## src/rtl/tdc_pkg.sv

```systemverilog
// tdc_pkg: field widths, event-word layout offsets and word-width helper for the TDC readout path.
package tdc_pkg;
    localparam int COARSE_W = 4;
    localparam int FINE_W = 2;
    localparam int FINE_LSB = 0;
    localparam int COARSE_LSB = FINE_LSB + FINE_W;
    localparam int SEQ_LSB = COARSE_LSB + COARSE_W;
    function automatic int word_w(input int seq_w);
        return seq_w + COARSE_W + FINE_W + 1;
    endfunction
    function automatic int lost_lsb(input int seq_w);
        return SEQ_LSB + seq_w;
    endfunction
endpackage

```

## src/rtl/tdc_sync_fifo.sv

```systemverilog
// tdc_sync_fifo: first-word-fall-through synchronous FIFO with occupancy count.
module tdc_sync_fifo #(
    parameter int DEPTH = 8,
    parameter int W = 15,
    localparam int AW = $clog2(DEPTH)
) (
    input  logic         clk,
    input  logic         rst,
    input  logic         push,
    input  logic         pop,
    input  logic [W-1:0] din,
    output logic [W-1:0] dout,
    output logic         full,
    output logic         empty,
    output logic [AW:0]  level
);
    logic [W-1:0] mem [DEPTH];
    logic [AW-1:0] wr_ptr, rd_ptr;
    logic [AW:0] cnt;
    logic do_pop, do_push;
    assign do_pop = pop & ~empty;
    // a full FIFO still accepts a write when the head leaves in the same cycle
    assign do_push = push & (~full | do_pop);
    assign full = cnt == (AW+1)'(DEPTH);
    assign empty = cnt == '0;
    assign level = cnt;
    assign dout = empty ? '0 : mem[rd_ptr];
    always_ff @(posedge clk) begin
        if (rst) begin
            wr_ptr <= '0;
            rd_ptr <= '0;
            cnt <= '0;
        end else begin
            wr_ptr <= wr_ptr + AW'(do_push);
            rd_ptr <= rd_ptr + AW'(do_pop);
            cnt <= cnt + (AW+1)'(do_push) - (AW+1)'(do_pop);
        end
    end
    always_ff @(posedge clk) begin
        if (do_push && !rst)
            mem[wr_ptr] <= din;
    end
endmodule

```

## src/rtl/tdc_readout_buffer.sv

```systemverilog
// tdc_readout_buffer: packs TDC measurements into sequenced event words, tracks drops, buffers in a FWFT FIFO.
module tdc_readout_buffer
    import tdc_pkg::*;
#(
    parameter int DEPTH = 8,
    parameter int SEQ_W = 8
) (
    input  logic                     clk,
    input  logic                     rst,
    input  logic                     meas_valid,
    input  logic [3:0]               out_count,
    input  logic [1:0]               bin_out,
    input  logic                     rd_ready,
    output logic                     rd_valid,
    output logic [SEQ_W+6:0]         rd_data,
    output logic [$clog2(DEPTH):0]   level,
    output logic [7:0]               lost_cnt
);
    localparam int W = word_w(SEQ_W);
    logic full, empty, push, drop, pend;
    logic [SEQ_W-1:0] seq;
    logic [W-1:0] word;
    assign rd_valid = ~empty;
    assign push = meas_valid & (~full | rd_ready);
    assign drop = meas_valid & full & ~rd_ready;
    assign word = {pend, seq, out_count, bin_out};
    always_ff @(posedge clk) begin
        if (rst) begin
            seq <= '0;
            pend <= 1'b0;
            lost_cnt <= '0;
        end else if (push) begin
            seq <= seq + 1'b1;
            pend <= 1'b0;
        end else if (drop) begin
            pend <= 1'b1;
            lost_cnt <= lost_cnt + {7'd0, ~&lost_cnt};
        end
    end
    tdc_sync_fifo #(.DEPTH(DEPTH), .W(W)) u_fifo (
        .clk   (clk),
        .rst   (rst),
        .push  (push),
        .pop   (rd_ready),
        .din   (word),
        .dout  (rd_data),
        .full  (full),
        .empty (empty),
        .level (level)
    );
endmodule
```

## config.mk

```make
export PLATFORM = asap7
export DESIGN_NAME = tdc_readout_buffer
export DESIGN_NICKNAME = d
export VERILOG_FILES = /design/src/rtl/tdc_pkg.sv /design/src/rtl/tdc_sync_fifo.sv /design/src/rtl/tdc_readout_buffer.sv
export SDC_FILE = /design/constraint.sdc
export NUM_CORES = 1
export LEC_CHECK = 0
export BUFFER_PORTS_ARGS = -buffer_cell BUFx2_ASAP7_75t_R
export CAP_MARGIN = 20
export CELL_PAD_IN_SITES_DETAIL_PLACEMENT = 2
export CELL_PAD_IN_SITES_GLOBAL_PLACEMENT = 2
export CORE_MARGIN = 1
export CORE_UTILIZATION = 41
export CORNER = TC
export DETAILED_ROUTE_END_ITERATION = 16
export PLACE_DENSITY = 0.79
export SLEW_MARGIN = 15
export SYNTH_ARGS = -nofsm -noshare
export SYNTH_HDL_FRONTEND = slang
export SYNTH_SLANG_ARGS = --single-unit
```

## constraint.sdc

```tcl
# times in ps, capacitances in fF
create_clock -name clk -period 395 [get_ports clk]
set_input_delay 59.25 -clock clk [delete_from_list [all_inputs] [get_ports clk]]
set_output_delay 59.25 -clock clk [all_outputs]
set_load 5 [all_outputs]
```

* After elaboration in Yosys (flattened, before gate mapping)
Memory sizes are Yosys's and may differ from the RTL's. A register that Yosys moved wholly into a read port is not among the register bits.
Index checks and enable logic that the tools add are counted.
** Storage, ports and cells
- Register bits after elaboration :: 27
- Memory bits (writable) :: 120
- Input bits :: 10
- Memories kept :: 1
** Memory list
- u_fifo.mem :: words 8, width 15, rd ports 1, clocked after Yosys merged registers in 1, wr ports 1, line tdc_sync_fifo.sv:17 : logic [W-1:0] mem [DEPTH];
** Operators by class
- Add/subtract/negate cells :: 6
- Equality and inequality tests :: 1
- Multiplexer cells :: 4
- Bitwise logic cells :: 11
- Reduce and logical (&&, ||, !) cells :: 7
** Operator list (number)
- $mux W15 :: 1
- $add A8 B1 Y8 :: 1
- $add A8 B1 Y8 const B :: 1
- $reduce_and A8 Y1 :: 1
- $add A3 B1 Y3 :: 2
- $and A1 B1 Y1 :: 5
- $add A4 B1 Y4 :: 1
- $eq A4 B4 Y1 const B :: 1
- $logic_not A4 Y1 :: 1
- $not A1 Y1 :: 4
- $sub A4 B1 Y4 :: 1
- $mux W3 :: 1
- $logic_not A1 Y1 :: 2
- $mux W1 :: 2
- $or A1 B1 Y1 :: 2
- $reduce_and A2 Y1 :: 1
- $reduce_or A2 Y1 :: 1
- $logic_and A1 B1 Y1 :: 1

* Logic depth before layout (Yosys ltp)
Gate-level depths: netlist of the first run.
- Word-level depth :: 8
- Mapped depth :: 8
- Mapped depth without buffers :: 7

* Hierarchy
A second synthesis of the first run with hierarchy kept.
** Unflattened totals
- Cell total of the unflattened synthesis :: 832
- Area, all modules :: 105.836 µm²
** Modules (own cells, without submodules)
- tdc_sync_fifo :: times used 1, cells each 732, area each 93.385 µm², sequential area each 37.908 µm²
- tdc_readout_buffer :: times used 1, cells each 100, area each 12.451 µm², sequential area each 4.957 µm²

* Worst setup path before layout of the first run
OpenSTA, ideal clock, no wires.
- Path type :: register to register
- From :: register u_fifo.cnt[1] (netlist: u_fifo.level[1])
- To :: register u_fifo.cnt[2] (netlist: u_fifo.level[2])
- Library setup time :: 17.3 ps
- Data arrival time :: 287.6 ps
- Required time :: 377.7 ps
- Path slack :: 90.1 ps
- Cell stages (with the launch flop) :: 8
- Cells stage by stage :: DFFHQNx1 -> AND3x4 -> AO31x2 -> OR2x2 -> FAx1 -> XNOR2x2 -> XNOR2x2 -> AND2x2
** Between the ends
- Longest elaborated chain between the ends :: 7
- Elaborated cells between the ends (all ways) :: 11
** RTL lines
- from (decl) :: line tdc_sync_fifo.sv:19 : logic [AW:0] cnt;
- from (signal assigned) :: line tdc_sync_fifo.sv:36 : cnt <= cnt + (AW+1)'(do_push) - (AW+1)'(do_pop);
- $eq A4 B4 Y1 / $logic_not A4 Y1 (equally long branches) :: line tdc_sync_fifo.sv:24, tdc_sync_fifo.sv:25
- $not A1 Y1, on equally long branches :: line tdc_sync_fifo.sv:23, tdc_readout_buffer.sv:24, tdc_sync_fifo.sv:21
- $or A1 B1 Y1 / $and A1 B1 Y1 (equally long branches) :: line tdc_readout_buffer.sv:24, tdc_sync_fifo.sv:21
- $and A1 B1 Y1 / $or A1 B1 Y1 (equally long branches) :: line tdc_readout_buffer.sv:24, tdc_sync_fifo.sv:23
- $and A1 B1 Y1 :: line tdc_sync_fifo.sv:23 : assign do_push = push & (~full | do_pop);
- $add A4 B1 Y4 :: line tdc_sync_fifo.sv:36
- $sub A4 B1 Y4 (*) :: line tdc_sync_fifo.sv:36
Every way passes the cells marked *; elsewhere a longest branch is shown, timed or not.
A chain may end at the register's enable or synchronous reset.

==> results.py, run 1 <==
metrics = {
    "detailed_routing": {
        "route.m4.wl_microns": 150,
        "drt_iter0_drc": 164,
        "first_pass_iters": 3,
        "vias_per_cell": 7.83,
        "wl_per_cell_microns": 2.78,
        "drc_errors": 0,
        "ant_nets": 0,
        "wl_m3_microns": 1470,
        "wl_m2_microns": 1140,
        "vias": 7880,
        "drt_wl_total_microns": 2800,
    },
    "die": {
        "initial_core_util": 0.421,
        "io_pins": 38,
        "die_x_microns": 18.3,
        "coreArea_sq_um": 258,
        "die_y_microns": 18.3,
        "fp.dieArea_sq_um": 334,
        "rows": 59,
    },
    "power_and_ir_drop": {
        "p_sw_frac": 0.315,
        "seqPwrFrac": 0.378,
        "switchingPower_uw": 596,
        "comb_power_share": 0.348,
        "worst_ir_drop_vdd_mv": 6.16,
        "power.total_mw": 1.89,
        "internal_power_mw": 1.30,
        "leakage_nw": 115,
        "power_density_mw_per_mm2": 15800,
        "power.share.clock": 0.275,
    },
    "logic_synthesis": {
        "ys_types": 41,
        "synth-compound-area-share": 0.249,
        "ys_seq_area_frac": 0.395,
        "syn_inst": 852,
        "synth_fa_ha_area_frac": 0.00188,
        "synthXorXnorAreaFrac": 0.00886,
        "synth_nets": 863,
        "synth_comb_area_leader": "compound AO/OA/AOI/OAI gates",
        "yosys.area_share.simple": 0.233,
        "syn_area_per_cell_sq_um": 0.128,
        "syn_area_sq_um": 109,
        "synth_warnings": 1,
        "ys_ff_latch": 147,
    },
    "worst_hold_path": {
        "holdPathEnd": "lost_cnt[7]",
        "hold_path.class": "input pin to flop",
        "hold_path_depth": 2,
        "holdCritStartpoint": "rst",
    },
    "cts": {
        "cts_root_buffer": "BUFx4",
        "numCtsBuffers": 17,
        "cts_tree": "done",
        "hold_buffers": 0,
        "clock_path_buffers": 2,
        "clock_latency_ps": 85,
        "clk_pin_slew_ps": 16,
        "clock_sinks": 147,
        "ctsHtreeMaxLevel": 4,
    },
    "setup_path": {
        "end_kind": "output pin",
        "reg2regPathDepth": 7,
        "r2r_start": "u_fifo.level[0]",
        "crit_fanout": 26,
        "cp.arrival_ps": 342,
        "rrSetupSlack_ps": 65,
        "worstPathRequired_ps": 336,
        "critPathLaunchType": "flop",
        "critPathLaunch": "u_fifo.rd_ptr[0]",
        "rr_endpoint": "u_fifo.mem[2][4]",
        "critPathKind": "flop to output pin",
    },
    "placement": {
        "io_buffers": 37,
        "dp_cells": 963,
        "dpl-instance-area_sq_um": 110,
        "dp.final_hpwl_microns": 1770,
        "dp_worst_setup_slack_ps": 49.8,
        "place_congestion": 0.542,
    },
    "timing": {
        "worst-slew-pin-transition_ps": 152,
        "fin_crit_sh": 1.02,
        "slew_viol_final": 0,
        "hold_ws_ps": 4.28,
        "period_needed_ps": 401,
        "setup_slack_ps": -6.06,
        "fin_skew_ps": 5.53,
        "final_hold_viol_count": 0,
        "fin_tns_setup_ps": -17.5,
        "setup_violations": 7,
        "fmax_mhz": 2490,
        "slew_headroom": 0.524,
        "rsz0062_at_grt": "yes",
    },
    "cells_and_area": {
        "layout.cells.non_filler": 1006,
        "drive_gt1_frac": 0.339,
        "final_cell_mix": "DFFHQNx1, INVx1, AND3x1, OA211x2, NAND2x1",
        "final_area_sq_um": 120,
        "num_antenna_cells": 0,
        "utilization": 0.464,
        "final_nets": 886,
        "syn2layout_area_growth_pct": 10.2,
        "final_common_cell": "DFFHQNx1",
    },
    "global_route": {
        "grt_pass1_wl_microns": 4210,
        "grt_max_degree": 45,
        "overflow": 0,
        "grt_pass1_vias": 7591,
        "grt_use_total": 0.0989,
    },
    "run": {
        "max-cap-violations": 0,
    },
    "run_status": {
        "outcome": "complete, but fails checks",
        "failed_checks": "setup timing",
    },
}
==> power groups by stage <==
stage | Combinational [mW] | Sequential (mW) | Clock, mW
after global routing | 0.683 | 0.722 | 0.534
after global placement | 0.581 | 0.727 | 0
after detailed placement | 0.591 | 0.730 | 0
after CTS | 0.641 | 0.715 | 0.522
final | 0.658 | 0.715 | 0.520
after floorplan | 0.522 | 0.707 | 0
==> kinds of logic after synthesis <==
family / count (synthesis)
compound gates: 242
xor+xnor: 6
fa+ha+maj: 1
buf+inv: 181
flops: 147
simple gates: 275
==> flip-flops by register name (all words and copies together) (netlist names) <==
signal         cells
u_fifo.mem       120
lost_cnt           8
seq                8
u_fifo.level       4
u_fifo.rd_ptr      3
u_fifo.wr_ptr      3
pend               1
==> cell usage after synthesis, drive strengths merged <==
master	number	area share
DFFHQN	147	0.39
INV	112	0.045
AND3	107	0.088
BUF	69	0.067
NAND2	67	0.056
OA211	66	0.071
AO21	60	0.053
AOI21	57	0.061
OR3	55	0.044
OA21	44	0.041
NOR2	12	0.011
OR4	9	0.0086
AND2	7	0.0056
OR2	7	0.0056
AND4	6	0.0060
OAI21	6	0.0064
XNOR2	6	0.0089
AO31	3	0.0064
AND5	2	0.0038
OA31	2	0.0040
OR5	2	0.0021
AO22	1	0.0012
AOI211	1	0.0016
AOI221	1	0.0019
FA	1	0.0019
NAND3	1	0.0027
OAI22	1	0.0013
==> area by class of cell <==
cell class	instances	area, sq um
Tap cell	118	3.44
Timing Repair Buffer	73	8.09
Fill cell	1610	138
Multi-Input combinational cell	524	53.7
Sequential cell	147	42.9
Inverter	112	5.00
Clock buffer	27	6.12
Clock inverter	5	0.452
==> what timing repair did <==
action / CTS / global route
endpoints found under the setup margin: 16 / 15
setup buffers: 4 / 0
gates cloned: 4 / 3
pin swaps: 0 / 3
resized for setup: 38 / 19
==> worst max-delay path by stage <==
stage	cells past startpoint	slack (ps)	to
after floorplan	7	90	u_fifo.level[2]
after global placement	5	52	rd_data[8]
after detailed placement	5	50	rd_data[8]
after CTS	7	-4	rd_data[8]
after global routing	5	-17	rd_data[8]
final	7	-6	rd_data[7]
==> per-layer routing <==
metal,global-route usage,up-vias,part of all wire
M3,0.216,307,0.53
M4,0.0176,40,0.054
M7,0,-,0
M1,-,2952,-
M5,0.0193,0,0.014
M6,0,0,0
M2,0.224,4581,0.41
==> critical path: stages, from the launching register on <==
cell	delay, ps
DFFHQNx3	67
BUFx6f	26
BUFx10	31
NAND2x1	13
OA211x2	38
OR3x1	29
AND3x1	18
BUFx2	27
Power figures use the tool's default switching activity.
==> inputs of run 2 (changes only) <==
--- a/config.mk
+++ b/config.mk
@@ -13,7 +13,7 @@
 export CORE_UTILIZATION = 41
 export CORNER = TC
 export DETAILED_ROUTE_END_ITERATION = 16
-export PLACE_DENSITY = 0.79
+export PLACE_DENSITY_LB_ADDON = 0.2
 export SLEW_MARGIN = 15
 export SYNTH_ARGS = -nofsm -noshare
 export SYNTH_HDL_FRONTEND = slang
==> run 2 against run 1 <==
- the run still ends with setup timing unresolved
- critical endpoint is now rd_data[8]
- critical path type unchanged
- clock power down 5.2%
- sequential cell count did not move
- die area is the same
==> results.py, run 2 (synthesis gave the netlist of run 1 again) <==
metrics = {
    "cells_and_area": {
        "fillers": 1612,
        "drive_gt1_frac": 0.351,
        "num_antenna_cells": 0,
        "final_common_cell": "DFFHQNx1",
        "final_nets": 886,
        "syn2layout_area_growth_pct": 10.1,
        "final_area_sq_um": 120,
        "largest_reg_flops": 120,
        "layout.cells.non_filler": 1005,
        "reg_top3": "u_fifo.mem: 120 flops, lost_cnt: 8 flops, seq: 8 flops",
        "top_register": "u_fifo.mem",
        "final_cell_mix": "DFFHQNx1, INVx1, AND3x1, OA211x2, AOI21x1",
    },
    "global_route": {
        "overflow": 0,
        "grt_pass1_vias": 7685,
        "grt_use_total": 0.0991,
        "grt_pass1_wl_microns": 4220,
        "grt_max_degree": 46,
    },
    "setup_path": {
        "cp.arrival_ps": 340,
        "slowest_delay_ps": 69,
        "critPathBufInv": 3,
        "worstPathRequired_ps": 336,
        "critPathLaunchType": "flop",
        "crit_fanout": 4,
        "crit_family": "compound AO/OA/AOI/OAI gates",
        "end_kind": "output pin",
        "crit_chain": "BUFx3 -> BUFx3 -> NAND2x1 -> OA211x2 -> OR3x1 -> OA211x2 -> BUFx6f",
        "critPathKind": "flop to output pin",
        "crit_path_top_delay_cell": "DFFHQNx3",
    },
    "placement": {
        "dp_cells": 964,
        "dp.final_hpwl_microns": 1780,
        "dpl-instance-area_sq_um": 110,
        "place_congestion": 0.559,
        "io_buffers": 37,
    },
    "detailed_routing": {
        "drt_wl_total_microns": 2790,
        "wl_m3_microns": 1430,
        "wl_per_cell_microns": 2.77,
        "dr.max_layer_used": "M5",
        "vias": 7754,
        "ant_nets": 0,
        "first_pass_iters": 3,
        "vias_per_cell": 7.72,
        "route.m4.wl_microns": 170,
        "wl_m2_microns": 1150,
        "drc_errors": 0,
        "drt_iter0_drc": 155,
    },
    "cts": {
        "clock_sinks": 147,
        "numCtsBuffers": 17,
        "clock_path_buffers": 2,
        "ctsHtreeMaxLevel": 4,
        "clock_latency_ps": 85,
        "cts_root_buffer": "BUFx4",
        "cts_tree": "done",
        "clk_pin_slew_ps": 16,
    },
    "die": {
        "die_y_microns": 18.3,
        "fp.dieArea_sq_um": 334,
        "io_pins": 38,
        "rows": 59,
        "die_x_microns": 18.3,
        "coreArea_sq_um": 258,
        "initial_core_util": 0.421,
    },
    "timing": {
        "fin_skew_ps": 6.02,
        "final_hold_viol_count": 0,
        "worst-slew-pin-transition_ps": 151,
        "setup_violations": 6,
        "period_needed_ps": 399,
        "setup_slack_ps": -3.84,
        "slew_viol_final": 0,
        "fin_crit_sh": 1.01,
        "hold_ws_ps": 16.8,
        "slew_headroom": 0.527,
        "rsz0062_at_grt": "yes",
        "fmax_mhz": 2510,
    },
    "power_and_ir_drop": {
        "power_density_mw_per_mm2": 15600,
        "worst_ir_drop_vdd_mv": 5.70,
        "power.total_mw": 1.86,
        "leakage_nw": 114,
    },
    "run": {
        "max-cap-violations": 0,
    },
    "run_status": {
        "failed_checks": "setup timing",
        "outcome": "complete, but fails checks",
    },
    "worst_hold_path": {
        "hold_path.class": "input pin to flop",
    },
}
-- run 2: cell count changes in the layout (fill, tap and decap cells not counted), moves of 2 or more --
cell and change:
NAND2x2 +11, NAND2x1 -11, BUFx10 -3, BUFx3 +2
BUFx8 -2, INVx3 +2
-- run 2: final timing paths --
check,start,end,slack [ps],cells past startpoint
worst max-delay path,u_fifo.rd_ptr[0],rd_data[8],-4,7
worst min-delay path,meas_valid,pend,17,2
worst min register to register,u_fifo.mem[1][7],u_fifo.mem[1][7],53,1
worst max register to register,u_fifo.level[2],u_fifo.mem[5][4],94,5
-- run 2: report_power, final --
part	internal (mW)	total, mW	switching (mW)
sequential	0.630	0.719	0.0890
combinational	0.331	0.649	0.318
clock	0.304	0.493	0.189
-- run 2: layout make-up --
class	instances	area, sq um	share of cell area
flip-flops and latches	147	43.0	0.359
clock buffers	24	5.51	0.0461
repair buffers	73	7.77	0.0650
well taps	118	3.44	0.0288
inverters	112	4.99	0.0417
multi-input cells	524	54.3	0.454
clock inverters	7	0.612	0.00512
-- run 2: layer usage --
layer	up-vias	track usage
M5	0	0.0174
M1	2951	-
M2	4487	0.227
M7	-	0
M6	0	0
M4	44	0.0206
M3	272	0.213
-- run 2: timing repair --
action                                  in CTS  in global routing
setup buffers                                5                  1
endpoints found under the setup margin      16                 15
hold buffers                                 0                  1
pin swaps                                    0                  7
resized for setup                           34                 34
endpoints found under the hold margin        0                  1
cloned                                       0                  3
-- run 2: stage by stage --
stage / util / worst slack, ps / TNS, ps
after detailed placement: 0.426 / 58.2 / 0
after global routing: 0.463 / -13.8 / -111
after CTS: 0.455 / -5.14 / -15.7
final: 0.463 / -3.84 / -13.2
after global placement: 0.426 / 62.8 / 0
after floorplan: - / 90.1 / 0
==> inputs of run 3 (changes only) <==
--- a/config.mk
+++ b/config.mk
@@ -12,8 +12,10 @@
 export CORE_MARGIN = 1
 export CORE_UTILIZATION = 41
 export CORNER = TC
+export CTS_CLUSTER_SIZE = 24
 export DETAILED_ROUTE_END_ITERATION = 16
 export PLACE_DENSITY_LB_ADDON = 0.2
+export RECOVER_POWER = 50
 export SLEW_MARGIN = 15
 export SYNTH_ARGS = -nofsm -noshare
 export SYNTH_HDL_FRONTEND = slang
==> run 3 against run 2 <==
- the run still ends with setup timing unresolved
- cell count unchanged
- die area stayed put
- count of clock-buffer cells in the layout unchanged
- first-iteration DRC count up 6.5%
- sequential power is essentially flat
- largest power group unchanged
- highest routed layer unchanged
==> results.py, run 3 (synthesis gave the netlist of run 1 again) <==
metrics = {
    "cells_and_area": {
        "reg_top3": "u_fifo.mem: 120 flops, lost_cnt: 8 flops, seq: 8 flops",
        "final_cell_mix": "DFFHQNx1, INVx1, AND3x1, OA211x2, AOI21x1",
        "largest_reg_flops": 120,
        "fillers": 1620,
        "layout.cells.non_filler": 1005,
        "syn2layout_area_growth_pct": 9.50,
        "final_nets": 886,
        "final_common_cell": "DFFHQNx1",
        "regArea_sq_um": 42.9,
        "drive_gt1_frac": 0.344,
        "multi_input_comb_area_sq_um": 53.9,
        "top_register": "u_fifo.mem",
        "num_antenna_cells": 0,
    },
    "global_route": {
        "grt_pass1_wl_microns": 4220,
        "overflow": 0,
        "grt_max_degree": 46,
        "grt_use_total": 0.0991,
        "grt_pass1_vias": 7685,
    },
    "setup_path": {
        "rrSetupSlack_ps": 30,
        "critPathKind": "flop to output pin",
        "critPathLaunchType": "flop",
        "cp.arrival_ps": 341,
        "reg2regPathDepth": 5,
        "worstPathRequired_ps": 336,
        "crit_fanout": 44,
        "rr_endpoint": "u_fifo.mem[4][4]",
        "end_kind": "output pin",
        "r2r_start": "u_fifo.level[2]",
    },
    "worst_hold_path": {
        "holdPathEnd": "pend",
        "hold_path.class": "input pin to flop",
        "holdCritStartpoint": "meas_valid",
        "hold_path_depth": 2,
    },
    "cts": {
        "clock_latency_ps": 85,
        "clk_pin_slew_ps": 16,
        "ctsHtreeMaxLevel": 4,
        "cts_tree": "done",
        "clock_sinks": 147,
        "numCtsBuffers": 17,
        "clock_path_buffers": 2,
        "cts_root_buffer": "BUFx4",
    },
    "die": {
        "rows": 59,
        "io_pins": 38,
        "coreArea_sq_um": 258,
        "initial_core_util": 0.421,
        "die_y_microns": 18.3,
        "die_x_microns": 18.3,
        "fp.dieArea_sq_um": 334,
    },
    "detailed_routing": {
        "drc_errors": 0,
        "drt_wl_total_microns": 2790,
        "vias_per_cell": 7.76,
        "first_pass_iters": 4,
        "ant_nets": 0,
        "vias": 7799,
        "wl_per_cell_microns": 2.78,
        "drt_iter0_drc": 165,
    },
    "placement": {
        "place_congestion": 0.559,
        "io_buffers": 37,
        "dp_cells": 964,
        "dp.final_hpwl_microns": 1780,
    },
    "power_and_ir_drop": {
        "power_density_mw_per_mm2": 15600,
        "leakage_nw": 114,
        "worst_ir_drop_vdd_mv": 5.70,
    },
    "run_status": {
        "outcome": "complete, but fails checks",
        "failed_checks": "setup timing",
    },
    "timing": {
        "period_needed_ps": 400,
        "hold_ws_ps": 16.2,
        "worst-slew-pin-transition_ps": 195,
        "final_hold_viol_count": 0,
        "setup_slack_ps": -5.34,
        "rsz0062_at_grt": "yes",
        "slew_headroom": 0.390,
        "setup_violations": 6,
        "slew_viol_final": 0,
        "fin_crit_sh": 1.01,
        "fin_skew_ps": 6.78,
        "fmax_mhz": 2500,
    },
    "run": {
        "max-cap-violations": 0,
    },
}
## run 3: worst max-delay path by stage
stage | startpoint | end | slack, ps | cells after the start
after CTS | u_fifo.rd_ptr[0] | rd_data[8] | -5 | 7
after global routing | u_fifo.rd_ptr[0] | rd_data[10] | -14 | 7
final | u_fifo.rd_ptr[1] | rd_data[13] | -5 | 5
after global placement | u_fifo.rd_ptr[0] | rd_data[6] | 63 | 6
after detailed placement | u_fifo.rd_ptr[0] | rd_data[6] | 58 | 6
after floorplan | u_fifo.level[1] | u_fifo.level[2] | 90 | 7
## run 3: repair_timing
| item | in CTS | in global routing |
|---|---|---|
| gates cloned | 0 | 3 |
| setup endpoints to repair | 16 | 15 |
| hold buffers | 0 | 1 |
| hold endpoints to repair | 0 | 1 |
| pin swaps | 0 | 7 |
| gates resized for setup | 34 | 34 |
| setup buffers | 5 | 1 |
## run 3: cell type report
cell class	count	area share
clock buffer	24	0.0463
clock inverter	7	0.00515
inverter	112	0.0419
multi-input combinational	524	0.453
sequential	147	0.361
tap	118	0.0289
timing repair buffer	73	0.0639
## run 3: per-stage QoR
stage | setup WS (ps) | utilization | instance area, sq um | total power [mW] | setup TNS (ps)
after floorplan | 90.1 | - | 109 | 1.23 | 0
after global placement | 62.8 | 0.426 | 110 | 1.31 | 0
after detailed placement | 58.2 | 0.426 | 110 | 1.32 | 0
after CTS | -5.14 | 0.455 | 118 | 1.83 | -15.7
after global routing | -13.8 | 0.461 | 119 | 1.91 | -117
final | -5.34 | 0.461 | 119 | 1.85 | -16.8
## run 3: worst max-delay path, stage by stage (launching register included)
cell	delay [ps]
DFFHQNx1	63
BUFx10	41
OA211x2	51
OR3x1	31
OA211x2	38
BUFx6f	21
## run 3: routing by layer
metal | wire, microns | up-vias | track usage
M1 | - | 2951 | -
M5 | 36 | 0 | 0.0174
M7 | 0 | - | 0
M2 | 1150 | 4522 | 0.227
M6 | 0 | 0 | 0
M3 | 1440 | 287 | 0.213
M4 | 170 | 39 | 0.0206
## run 3: report_power, final
group | switching, mW | internal [mW] | total (mW) | leakage, nW
registers | 0.0884 | 0.630 | 0.718 | 33.0
logic | 0.316 | 0.328 | 0.645 | 71.4
clock network | 0.188 | 0.304 | 0.492 | 9.12
total | 0.593 | 1.26 | 1.85 | 114
